[config.mk]
export PLATFORM = ihp-sg13g2
export DESIGN_NAME = alu_seq_flat
export DESIGN_NICKNAME = d
export VERILOG_FILES = /design/src/rtl/alu_if.sv /design/src/rtl/alu_seq.sv /design/src/flat_wrapper.sv
export SDC_FILE = /design/constraint.sdc
export NUM_CORES = 1
export LEC_CHECK = 0
export CAP_MARGIN = 10
export CORE_ASPECT_RATIO = 1.5
export CORE_MARGIN = 20
export CORE_UTILIZATION = 60
export CTS_CLUSTER_DIAMETER = 50
export DETAILED_ROUTE_END_ITERATION = 8
export DONT_BUFFER_PORTS = 1
export HOLD_SLACK_MARGIN = 0.08
export MAX_ROUTING_LAYER = Metal4
export PLACE_DENSITY_LB_ADDON = 0.15
export SLEW_MARGIN = 0
export SYNTH_ARGS = -nofsm -noshare
export SYNTH_HDL_FRONTEND = slang
export SYNTH_SLANG_ARGS = --single-unit
export TNS_END_PERCENT = 20
[constraint.sdc]
create_clock -name clk -period 3.1 [get_ports clk]
set_clock_uncertainty 0.2 [all_clocks]
set_input_delay 0.465 -clock clk [delete_from_list [all_inputs] [get_ports clk]]
set_output_delay 0.465 -clock clk [all_outputs]
set_load 0.02 [all_outputs]
[src/rtl/alu_if.sv]
// Operand/result handshake bundle for alu_seq: valid/ready on both the
// issue side and the result side, plus the registered result flags.
interface alu_if #(
  parameter int WIDTH = 8
);
  logic             in_valid;
  logic             in_ready;
  logic [WIDTH-1:0] a;
  logic [WIDTH-1:0] b;
  logic [3:0]       sel;
  logic             out_valid;
  logic             out_ready;
  logic [WIDTH-1:0] result;
  logic             carry;
  logic             zero;
  logic             negative;
  logic             overflow;

  modport slave (
    input  in_valid, a, b, sel, out_ready,
    output in_ready, out_valid, result, carry, zero, negative, overflow
  );

  modport master (
    output in_valid, a, b, sel, out_ready,
    input  in_ready, out_valid, result, carry, zero, negative, overflow
  );
endinterface

[src/rtl/alu_seq.sv]
// Multi-cycle ALU: single-cycle arithmetic/logic, bit-serial shifts/rotates,
// and an optional shift-add multiplier enabled by defining ALU_MUL_EN.
module alu_seq #(
  parameter int WIDTH = 8
) (
  input logic  clk,
  input logic  rst_n,
  alu_if.slave bus
);
  localparam int SHW = $clog2(WIDTH);
  localparam int CW  = SHW + 1;

  typedef enum logic [1:0] {IDLE, EXEC, DONE} state_t;
  state_t state, state_next;

  logic [WIDTH-1:0] result_q;
  logic             carry_q, zero_q, negative_q, overflow_q;
  logic [CW-1:0]    cnt;
  logic [WIDTH-1:0] shreg;
  logic [1:0]       shop;
  logic             accept, last_step, mul_op, multi;
  logic [SHW-1:0]   k;
  logic [WIDTH:0]   sum_ext, diff_ext;
  logic [WIDTH-1:0] res_single;
  logic             c_single, v_single;
  logic [WIDTH-1:0] sh_step;
  logic             sh_out;
  logic [WIDTH-1:0] exec_res;
  logic             exec_c, exec_v;

  assign bus.in_ready  = (state == IDLE);
  assign bus.out_valid = (state == DONE);
  assign bus.result    = result_q;
  assign bus.carry     = carry_q;
  assign bus.zero      = zero_q;
  assign bus.negative  = negative_q;
  assign bus.overflow  = overflow_q;

  assign accept    = bus.in_valid && (state == IDLE);
  assign k         = bus.b[SHW-1:0];
  assign last_step = (cnt == CW'(1));
  assign multi     = mul_op || ((bus.sel[3:2] == 2'b10) && (k != '0));

  always_ff @(posedge clk or negedge rst_n) begin
    if (!rst_n) state <= IDLE;
    else        state <= state_next;
  end

  always_comb begin
    // NOTE: every combinational output gets a default first so no path leaves it unassigned (no latch).
    state_next = state;
    case (state)
      IDLE:    if (accept) state_next = multi ? EXEC : DONE;
      EXEC:    if (last_step) state_next = DONE;
      DONE:    if (bus.out_ready) state_next = IDLE;
      default: state_next = IDLE;
    endcase
  end

  // Single-cycle result; shifts by zero fall through here with a unchanged.
  always_comb begin
    sum_ext    = {1'b0, bus.a} + {1'b0, bus.b};
    diff_ext   = {1'b0, bus.a} - {1'b0, bus.b};
    res_single = '0;
    c_single   = 1'b0;
    v_single   = 1'b0;
    case (bus.sel)
      4'h0: begin
        res_single = sum_ext[WIDTH-1:0];
        c_single   = sum_ext[WIDTH];
        v_single   = (bus.a[WIDTH-1] == bus.b[WIDTH-1]) && (sum_ext[WIDTH-1] != bus.a[WIDTH-1]);
      end
      4'h1: begin
        res_single = diff_ext[WIDTH-1:0];
        c_single   = diff_ext[WIDTH];
        v_single   = (bus.a[WIDTH-1] != bus.b[WIDTH-1]) && (diff_ext[WIDTH-1] != bus.a[WIDTH-1]);
      end
      4'h2: begin res_single = bus.a + WIDTH'(1); c_single = &bus.a;          end
      4'h3: begin res_single = bus.a - WIDTH'(1); c_single = (bus.a == '0);   end
      4'h4: res_single = bus.a & bus.b;
      4'h5: res_single = bus.a | bus.b;
      4'h6: res_single = bus.a ^ bus.b;
      4'h7: res_single = ~bus.a;
      4'h8, 4'h9, 4'hA, 4'hB: res_single = bus.a;
      4'hC: res_single = {{(WIDTH-1){1'b0}}, bus.a == bus.b};
      4'hD: res_single = {{(WIDTH-1){1'b0}}, bus.a <  bus.b};
      4'hE: res_single = {{(WIDTH-1){1'b0}}, bus.a >  bus.b};
      default: ;
    endcase
  end

  always_comb begin
    sh_step = shreg;
    sh_out  = 1'b0;
    case (shop)
      2'b00: {sh_out, sh_step} = {shreg, 1'b0};
      2'b01: {sh_step, sh_out} = {1'b0, shreg};
      2'b10: begin sh_step = {shreg[WIDTH-2:0], shreg[WIDTH-1]}; sh_out = shreg[WIDTH-1]; end
      default: begin sh_step = {shreg[0], shreg[WIDTH-1:1]}; sh_out = shreg[0]; end
    endcase
  end

`ifdef ALU_MUL_EN
  logic                 is_mul;
  logic [2*WIDTH-1:0]   acc, acc_next, mcand;
  logic [WIDTH-1:0]     mplr;

  assign mul_op   = (bus.sel == 4'hF);
  assign acc_next = acc + (mplr[0] ? mcand : '0);

  always_ff @(posedge clk or negedge rst_n) begin
    if (!rst_n) begin
      is_mul <= 1'b0;
      acc    <= '0;
      mcand  <= '0;
      mplr   <= '0;
    end else if (accept) begin
      is_mul <= mul_op;
      acc    <= '0;
      mcand  <= {{WIDTH{1'b0}}, bus.a};
      mplr   <= bus.b;
    end else if (state == EXEC && is_mul) begin
      acc    <= acc_next;
      mcand  <= mcand << 1;
      mplr   <= mplr >> 1;
    end
  end

  assign exec_res = is_mul ? acc_next[WIDTH-1:0] : sh_step;
  assign exec_c   = is_mul ? |acc_next[2*WIDTH-1:WIDTH] : sh_out;
  assign exec_v   = is_mul && (|acc_next[2*WIDTH-1:WIDTH]);
`else
  assign mul_op   = 1'b0;
  assign exec_res = sh_step;
  assign exec_c   = sh_out;
  assign exec_v   = 1'b0;
`endif

  always_ff @(posedge clk or negedge rst_n) begin
    // NOTE: state registers use non-blocking assignments so every flop samples pre-edge values.
    if (!rst_n) begin
      result_q   <= '0;
      carry_q    <= 1'b0;
      zero_q     <= 1'b0;
      negative_q <= 1'b0;
      overflow_q <= 1'b0;
      cnt        <= '0;
      shreg      <= '0;
      shop       <= '0;
    end else if (accept) begin
      shreg <= bus.a;
      shop  <= bus.sel[1:0];
      cnt   <= mul_op ? CW'(WIDTH) : CW'(k);
      if (!multi) begin
        result_q   <= res_single;
        carry_q    <= c_single;
        overflow_q <= v_single;
        zero_q     <= (res_single == '0);
        negative_q <= res_single[WIDTH-1];
      end
    end else if (state == EXEC) begin
      shreg <= sh_step;
      cnt   <= cnt - CW'(1);
      if (last_step) begin
        result_q   <= exec_res;
        carry_q    <= exec_c;
        overflow_q <= exec_v;
        zero_q     <= (exec_res == '0);
        negative_q <= exec_res[WIDTH-1];
      end
    end
  end
endmodule

[src/flat_wrapper.sv]
// flat-port wrapper written by rule: the top's interface ports become plain ports
module alu_seq_flat 
#(
  parameter int WIDTH = 8
)
  (clk, rst_n, bus_in_valid, bus_a, bus_b, bus_sel, bus_out_ready, bus_in_ready, bus_out_valid, bus_result, bus_carry, bus_zero, bus_negative, bus_overflow);
  alu_if #(.WIDTH(WIDTH)) bus_i ();
  input logic clk;
  input logic rst_n;
  input wire logic [$bits(bus_i.in_valid)-1:0] bus_in_valid;
  input wire logic [$bits(bus_i.a)-1:0] bus_a;
  input wire logic [$bits(bus_i.b)-1:0] bus_b;
  input wire logic [$bits(bus_i.sel)-1:0] bus_sel;
  input wire logic [$bits(bus_i.out_ready)-1:0] bus_out_ready;
  output wire logic [$bits(bus_i.in_ready)-1:0] bus_in_ready;
  output wire logic [$bits(bus_i.out_valid)-1:0] bus_out_valid;
  output wire logic [$bits(bus_i.result)-1:0] bus_result;
  output wire logic [$bits(bus_i.carry)-1:0] bus_carry;
  output wire logic [$bits(bus_i.zero)-1:0] bus_zero;
  output wire logic [$bits(bus_i.negative)-1:0] bus_negative;
  output wire logic [$bits(bus_i.overflow)-1:0] bus_overflow;
  assign bus_i.in_valid = bus_in_valid;
  assign bus_i.a = bus_a;
  assign bus_i.b = bus_b;
  assign bus_i.sel = bus_sel;
  assign bus_i.out_ready = bus_out_ready;
  assign bus_in_ready = bus_i.in_ready;
  assign bus_out_valid = bus_i.out_valid;
  assign bus_result = bus_i.result;
  assign bus_carry = bus_i.carry;
  assign bus_zero = bus_i.zero;
  assign bus_negative = bus_i.negative;
  assign bus_overflow = bus_i.overflow;
  alu_seq #(.WIDTH(WIDTH)) u_core (.clk(clk), .rst_n(rst_n), .bus(bus_i));
endmodule
==> flow_summary.toml, run 1 <==
[status]
status = "finished clean"

[critical_path]
critPathMaxFanout = 7
worst_ep_required_time_ns = 2.97
critPathMaxStageDelay_ns = 0.30
cp_slowest_cell = "nor2_1"
path_class = "flop to flop"
r2r.worst_path.cells = 9
critPathBufInv = 0
cp_top_family = "simple AND/OR/NAND/NOR gates"
worstPathArrival_ns = 2.05
cp_cell_sequence = "nor2_1 -> nand2_2 -> nor2_1 -> nor2_1 -> nor2_1 -> nand4_1 -> nor4_1 -> nand4_1 -> o21ai_1"
startpoint_type = "flop"
cp.depth = 9
cp-end-kind = "flop"
path_common_cell = "nor2_1"

[global_routing]
antenna_found_initial = 0
grt_pass1_vias = 2948
grt_pass1_wl_mm = 19.0
grt_max_degree = 29
grt_usage_pct = 12.6
grt_overflow = 0

[timing]
max_freq_mhz = 457
holdWs_ns = 0.110
drv_fanout = 0
layout_setup_ws_ns = 0.913
final.min_clock_period_ns = 2.19
setup_tns_ns = 0
period_share_pct = 70.5
max_slew.worst_pin.slew_ns = 0.385
slew_headroom_pct = 84.6
grt_setup_unrepaired = "false"
setup_viol = 0
finalHoldViolCount = 0
slew_violations = 0

[final_layout]
fillers = 531
antenna_cells = 0
layout_commonest_cell = "nor2_1"
post-route-cell-area_sq_um = 5210
areaGrowthSynthToFinish_pct = -4.87
drive_gt1_share_pct = 2.86
nNetsFinal = 445
final_cell_mix = "51 x nor2_1, 43 x o21ai_1, 39 x nand2_1"

[run]
cap_violations = 0

[yosys]
synth_seq_area_share_pct = 24.2
ys_types = 34
synth_warnings = 1
synth_fp_nets = 471
ys.flop_type = "dfrbpq_1"
synthCells = 447
syn_area_sq_um = 5470
avgSynthCellArea_sq_um = 12.2
yosys_register_bits = 27

[pwr]
p_int_uw = 953
power_frac_clock_pct = 9.1
p_leak_nw = 238
seq_power_share_pct = 56.4
p_total_mw = 1.42
ir_drop_mv = 1.19
powerDensity_nw_per_um2 = 274
pwr-share-comb_pct = 34.5
switchingPower_uw = 472
p_sw_share_pct = 33.1

[place]
gp_congestion = 0.611
dp_slack_ns = 0.859
io_buffer_count = 0
place_area_sq_um = 5130
hpwl_mm = 9.64

[floorplanning]
die_w_microns = 118
initial_core_util_pct = 62.1
pin_count = 38
row_count = 30
core_area_sq_um = 8820
die_y_microns = 157
dieArea_sq_um = 18500
n_tap_cell = 0

[route]
drt_iter0_markers = 326
via_per_inst = 7.76
vias = 3261
drc_errors = 0
drt-total-wl_mm = 12.1
wl_per_cell_microns = 28.8
drtPass1Iterations = 5
ant_nets = 0

[cts]
cts_setup_buffers = 0
cts_resized = 0
cts-root-buf = "buf_4"
clkTransAtPathRegs_ns = 0.05
clockBufferDepth = 2
cts_max_level = 2
ctsHoldBuffers = 0
cts_sinks = 27
clkLatencyLatePin_ns = 0.19
numCtsBuffers = 5
cts_tree = "built"

[hold_path]
hold_class = "flop to flop"
holdPathStages = 2
-- cell usage after synthesis, types with 4 or more instances --
library cell,n,share of area (%)
nand2_1,39,5.2
a221oi_1,15,4.0
nand3_1,16,2.7
mux2_1,12,4.0
xor2_1,11,2.9
a22oi_1,30,5.9
buf_1,20,2.7
and2_1,8,1.3
xnor2_1,9,2.4
buf_2,12,2.0
nor2b_1,24,4.0
nand3b_1,4,0.93
o21ai_1,43,7.1
a21oi_1,16,2.7
nor3_1,16,2.7
or2_1,7,1.2
nor2_1,51,6.8
buf_4,7,1.9
a21o_1,11,2.6
dfrbpq_1,27,24
nand4_1,16,3.2
inv_1,17,1.7
nand2b_1,13,2.2
nor4_1,5,0.99
-- final timing paths --
path	to	start	slack, ns
setup / recovery	u_core.bus.zero$_DFFE_PN0P_	u_core.state[0]$_DFFE_PN0P_	0.91
hold / removal	u_core.shreg[6]$_DFFE_PN0P_	u_core.shreg[6]$_DFFE_PN0P_	0.11
min in group asynchronous	u_core.cnt[3]$_DFFE_PN0P_	rst_n	0.17
setup reg to reg	u_core.bus.zero$_DFFE_PN0P_	u_core.state[0]$_DFFE_PN0P_	0.91
hold reg to reg	u_core.shreg[6]$_DFFE_PN0P_	u_core.shreg[6]$_DFFE_PN0P_	0.11
max in group asynchronous	u_core.bus.result[4]$_DFFE_PN0P_	rst_n	2.50
-- worst min-delay path: stages (launching register included) --
cell	delay [ns]
dfrbpq_1	0.20
nand2_1	0.04
nand2_1	0.04
-- per-layer routing --
layer / vias up / track usage (%) / routed length (microns)
Metal5: - / - / 0
Metal4: 0 / 0.579 / 1070
Metal3: 189 / 11.5 / 4780
Metal2: 1522 / 26.3 / 6270
Metal1: 1550 / - / -
-- logic make-up (layout without fill, tap and decap cells) --
family	Yosys count	in the layout	share of synthesized area, %
AO/OA/AOI/OAI	116	116	22.5
multiplexers	12	12	3.98
flip-flops	27	27	24.2
buffers and inverters	58	31	9.05
AND/OR/NAND/NOR	214	214	35.0
XOR/XNOR	20	20	5.31
-- cell type report --
type	count	area [sq um]	area share (%)
multi-input combinational	362	3650	70.2
sequential	27	1320	25.4
inverter	17	92.5	1.78
clock buffer	5	72.6	1.39
timing repair buffer	8	58.1	1.12
clock inverter	1	5.44	0.105
-- stage by stage --
step	utilization [%]	instances
final	59.0	420
after global routing	59.0	420
after CTS	59.0	420
after detailed placement	58.1	414
after global placement	58.1	414
after floorplan	-	447
-- power groups by stage --
stage	registers (mW)	logic (mW)	clock network [mW]
after global routing	0.819	0.542	0.143
after global placement	0.810	0.479	0
after detailed placement	0.812	0.483	0
after CTS	0.807	0.485	0.132
final	0.804	0.492	0.129
after floorplan	0.770	0.435	0
-- state kept, by name, indices dropped and copies added, names as in the netlist --
signal and flops:
u_core.bus.result 8, u_core.shreg 8, u_core.cnt 4, u_core.shop 2
u_core.state 2, u_core.bus.carry 1, u_core.bus.overflow 1, u_core.bus.zero 1
(Power assumes the default switching activity.)
==> run 2, diff against run 1 <==
Settings changed: CORE_UTILIZATION 60 to 59.
Clock period 3.1 ns to 2 ns, I/O delays scaled along.
==> flow_summary.toml, run 2 (same netlist as run 1, synthesis figures left out) <==
[status]
status = "finished clean"

[timing]
slew_headroom_pct = 85.7
max_freq_mhz = 544
finalHoldViolCount = 0
slew_violations = 0
setup_tns_ns = 0
layout_setup_ws_ns = 0.161
holdWs_ns = 0.0936
final.min_clock_period_ns = 1.84
setup_viol = 0
grt_setup_unrepaired = "false"
period_share_pct = 91.9
drv_fanout = 0
max_slew.worst_pin.slew_ns = 0.360

[pwr]
switchingPower_uw = 759
power_frac_clock_pct = 8.9
seq_power_share_pct = 54.5
p_total_mw = 2.28
p_leak_nw = 223
pwr-share-comb_pct = 36.6
p_sw_share_pct = 33.3
p_int_mw = 1.52
ir_drop_mv = 2.50
powerDensity_nw_per_um2 = 409

[global_routing]
grt_max_degree = 29
grt_pass1_wl_mm = 20.6
top_usage_layer = "Metal2"
grt_usage_pct = 13.7
grt_overflow = 0
antenna_found_initial = 0
grt_use_metal3_pct = 12.3
grt_util_metal4_pct = 1.41
gr-usage-metal2_pct = 27.8
grt_pass1_vias = 3125

[route]
vias = 3343
drt-total-wl_mm = 13.1
drt_iter0_markers = 450
drc_errors = 0
dr_wl_metal3_mm = 5.10
via_per_inst = 7.40
metal2_length_mm = 6.60
ant_nets = 0
drtPass1Iterations = 7
wl_per_cell_microns = 29.0
wl_metal4_mm = 1.43

[place]
hpwl_mm = 10.1
place_area_sq_um = 5210
gp_congestion = 0.621
dp.cells = 425
io_buffer_count = 0
dp_slack_ns = 0.0398

[cts]
cts_tree = "built"
cts-root-buf = "buf_4"
numCtsBuffers = 5
clockBufferDepth = 2
clkLatencyLatePin_ns = 0.19
clkTransAtPathRegs_ns = 0.05
cts_sinks = 27
cts_max_level = 2

[final_layout]
fillers = 525
fin_util_pct = 62.8
final_cell_mix = "51 x nor2_1, 43 x o21ai_1, 39 x nand2_1"
areaGrowthSynthToFinish_pct = 1.82
layout_commonest_cell = "nor2_1"
antenna_cells = 0
multi_input_area_sq_um = 3650
nNetsFinal = 477
post-route-cell-area_sq_um = 5570
final_cells = 452
seq_area_sq_um = 1320
drive_gt1_share_pct = 2.65

[floorplanning]
row_count = 30
n_tap_cell = 0
core_area_sq_um = 8870
dieArea_sq_um = 18700
pin_count = 38
die_w_microns = 119
initial_core_util_pct = 61.7
die_y_microns = 158

[critical_path]
worstPathArrival_ns = 1.71
cp-end-kind = "flop"
startpoint_type = "input port"
r2r.worst_path.cells = 9
worst_ep_required_time_ns = 1.87
path_class = "input port to flop"
critPathMaxFanout = 13

[run]
cap_violations = 0

[hold_path]
hold_class = "input port to flop"
holdPathStages = 2
[run 2: changes by cell type in the layout (fill, tap and decap cells not counted), sizes merged]
| cell | before | now |
|---|---|---|
| dlygate4sd2 | 0 | 1 |
| buf | 13 | 30 |
| dlygate4sd3 | 0 | 14 |
[run 2: final cells by class]
| class | instances | area share [%] |
|---|---|---|
| Multi-Input combinational cell | 362 | 65.6 |
| Sequential cell | 27 | 23.7 |
| Timing Repair Buffer | 40 | 7.62 |
| Inverter | 17 | 1.66 |
| Clock buffer | 5 | 1.30 |
| Clock inverter | 1 | 0.0977 |
[run 2: repair_timing]
item	in CTS	in global routing
gates resized for setup	0	1
hold endpoints to repair	40	0
setup endpoints to repair	0	1
hold buffers	15	0
setup buffers	0	2
[run 2: power by group through the flow]
stage / clock network, mW / logic, mW / registers (mW)
6_report: 0.202 / 0.834 / 1.24
3_5_place_dp: 0 / 0.774 / 1.26
4_1_cts: 0.204 / 0.815 / 1.25
2_1_floorplan: 0 / 0.674 / 1.19
5_1_grt: 0.218 / 0.923 / 1.27
3_3_place_gp: 0 / 0.768 / 1.26
[run 2: layer usage]
layer	part of all wire (%)	vias up
Metal4	11	0
Metal1	-	1613
Metal5	0	-
Metal2	50	1547
Metal3	39	183
[run 2: worst paths after layout]
kind / from / slack [ns] / endpoint
hold / removal: bus_a[7] / 0.09 / u_core.bus.overflow$_DFFE_PN0P_
setup / recovery: bus_a[1] / 0.16 / u_core.bus.zero$_DFFE_PN0P_
hold reg to reg: u_core.shreg[4]$_DFFE_PN0P_ / 0.11 / u_core.shreg[4]$_DFFE_PN0P_
max in group asynchronous: rst_n / 0.67 / u_core.shreg[6]$_DFFE_PN0P_
setup reg to reg: u_core.state[0]$_DFFE_PN0P_ / 0.19 / u_core.bus.zero$_DFFE_PN0P_
min in group asynchronous: rst_n / 0.61 / u_core.shop[0]$_DFFE_PN0P_
[run 2: critical path, cell delays in order]
cell and delay, ns:
inv_1 0.05, o21ai_1 0.22, a21oi_1 0.14, xor2_1 0.12, a221oi_1 0.20, nand4_1 0.23
nor4_1 0.21, nand4_1 0.14, o21ai_1 0.11
==> run 3, diff against run 2 <==
Settings changed: CELL_PAD_IN_SITES_DETAIL_PLACEMENT set to 0, CELL_PAD_IN_SITES_GLOBAL_PLACEMENT set to 2, CORE_UTILIZATION 59 to 36, HOLD_SLACK_MARGIN 0.08 to 0.1.
==> flow_summary.toml, run 3 (same netlist as run 1, synthesis figures left out) <==
[critical_path]
critPathMaxFanout = 15
path_class = "input port to flop"
r2r.worst_path.cells = 10
rr_endpoint = "u_core.bus.zero$_DFFE_PN0P_"
worst_ep_required_time_ns = 1.82
worstSetupStartpoint = "bus_a[0]"
cp-end-kind = "flop"
crit_path_end = "u_core.bus.zero$_DFFE_PN0P_"
rrSetupSlack_ns = 0.38
worstPathArrival_ns = 1.64
rr_startpoint = "u_core.state[0]$_DFFE_PN0P_"
startpoint_type = "input port"

[global_routing]
grt_util_metal4_pct = 0.752
grt_overflow = 0
grt_usage_pct = 10.6
top_usage_layer = "Metal2"
grt_pass1_wl_mm = 22.7
grt_max_degree = 29
grt_pass1_vias = 3262
antenna_found_initial = 0
gr-usage-metal2_pct = 21.5
grt_use_metal3_pct = 9.79

[route]
ant_nets = 0
drt-total-wl_mm = 14.7
vias = 3332
wl_per_cell_microns = 31.4
drt_iter0_markers = 216
drc_errors = 0
drtPass1Iterations = 4
via_per_inst = 7.13

[place]
io_buffer_count = 0
gp_congestion = 0.597
hpwl_mm = 11.8

[pwr]
switchingPower_uw = 787
powerDensity_nw_per_um2 = 424
ir_drop_mv = 4.52
p_int_mw = 1.61
p_total_mw = 2.40
seq_power_share_pct = 52.0
pwr-share-comb_pct = 35.0
p_sw_share_pct = 32.9
power_frac_clock_pct = 13.1
p_leak_nw = 584

[timing]
max_slew.worst_pin.slew_ns = 0.315
finalHoldViolCount = 0
slew_violations = 0
setup_tns_ns = 0
grt_setup_unrepaired = "false"
setup_viol = 0
slew_headroom_pct = 87.4
max_freq_mhz = 549
drv_fanout = 0
final.min_clock_period_ns = 1.82
period_share_pct = 91.0

[cts]
cts-root-buf = "buf_8"
clkLatencyLatePin_ns = 0.15
numCtsBuffers = 5
cts_max_level = 2
cts_sinks = 27
cts_tree = "built"
clockBufferDepth = 2
clkTransAtPathRegs_ns = 0.03

[floorplanning]
die_w_microns = 141
die_y_microns = 191
initial_core_util_pct = 37.0
pin_count = 38
core_area_sq_um = 14800
n_tap_cell = 0
dieArea_sq_um = 26900
row_count = 39

[final_layout]
antenna_cells = 0
final_cell_mix = "51 x nor2_1, 49 x buf_1, 43 x o21ai_1"
layout_commonest_cell = "nor2_1"
areaGrowthSynthToFinish_pct = 3.25
nNetsFinal = 492
drive_gt1_share_pct = 3.00

[status]
status = "finished clean"

[run]
cap_violations = 0

[hold_path]
min_from = "bus_sel[1]"
hold_class = "input port to flop"
-- run 3: cell type report --
| cell class | count | area (sq um) |
|---|---|---|
| fillers | 1006 | 9140 |
| multi-input cells | 362 | 3670 |
| flip-flops and latches | 27 | 1320 |
| repair buffers | 55 | 446 |
| clock buffers | 5 | 118 |
| inverters | 17 | 92.5 |
| clock inverters | 1 | 5.44 |
-- run 3: worst min-delay path by stage --
stage	endpoint	slack (ns)	depth (start not counted)
after global placement	u_core.shreg[4]$_DFFE_PN0P_	0.09	2
after global routing	u_core.shreg[3]$_DFFE_PN0P_	0.12	2
after CTS	u_core.shreg[2]$_DFFE_PN0P_	0.10	2
after floorplan	u_core.shreg[2]$_DFFE_PN0P_	0.07	2
after detailed placement	u_core.shreg[4]$_DFFE_PN0P_	0.1	2
final	u_core.shop[1]$_DFFE_PN0P_	0.09	1
-- run 3: power groups by stage --
stage	Sequential (mW)	Clock, mW	Combinational [mW]
after floorplan	1.19	0	0.674
after global placement	1.26	0	0.826
after detailed placement	1.26	0	0.825
after CTS	1.25	0.321	0.842
after global routing	1.27	0.339	0.946
final	1.25	0.313	0.838
-- run 3: per-layer routing --
layer,routed length [microns],share of wire (%)
Metal2,7760,53
Metal3,5600,38
Metal4,1310,8.9
Metal5,0,0
-- run 3: what timing repair did --
action / 4_1_cts / 5_1_grt
setup buffers: 0 / 1
hold buffers: 5 / 0
endpoints found under the setup margin: 0 / 1
hold endpoints to repair: 31 / 0
gates resized for setup: 0 / 1
-- run 3: worst max-delay path, cell delays in order --
cell and delay, ns:
nand2b_2 0.08, nand3b_1 0.18, nand4_1 0.14, nand4_1 0.17, a221oi_1 0.27, or3_1 0.15, and3_1 0.13, nand4_1 0.11
o21ai_1 0.10
-- run 3: stage by stage --
| step | cells | setup slack (ns) | instance area (sq um) | utilization (%) | hold slack (ns) |
|---|---|---|---|---|---|
| final | 467 | 0.180 | 5650 | 38.2 | 0.0923 |
| after global routing | 467 | 0.00580 | 5650 | 38.2 | 0.116 |
| after CTS | 462 | 0.137 | 5600 | 37.9 | 0.101 |
| after detailed placement | 451 | -0.0158 | 5400 | 36.5 | 0.0994 |
| after global placement | 451 | 0.00268 | 5400 | 36.5 | 0.0943 |
| after floorplan | 447 | 0.158 | 5470 | - | 0.0744 |
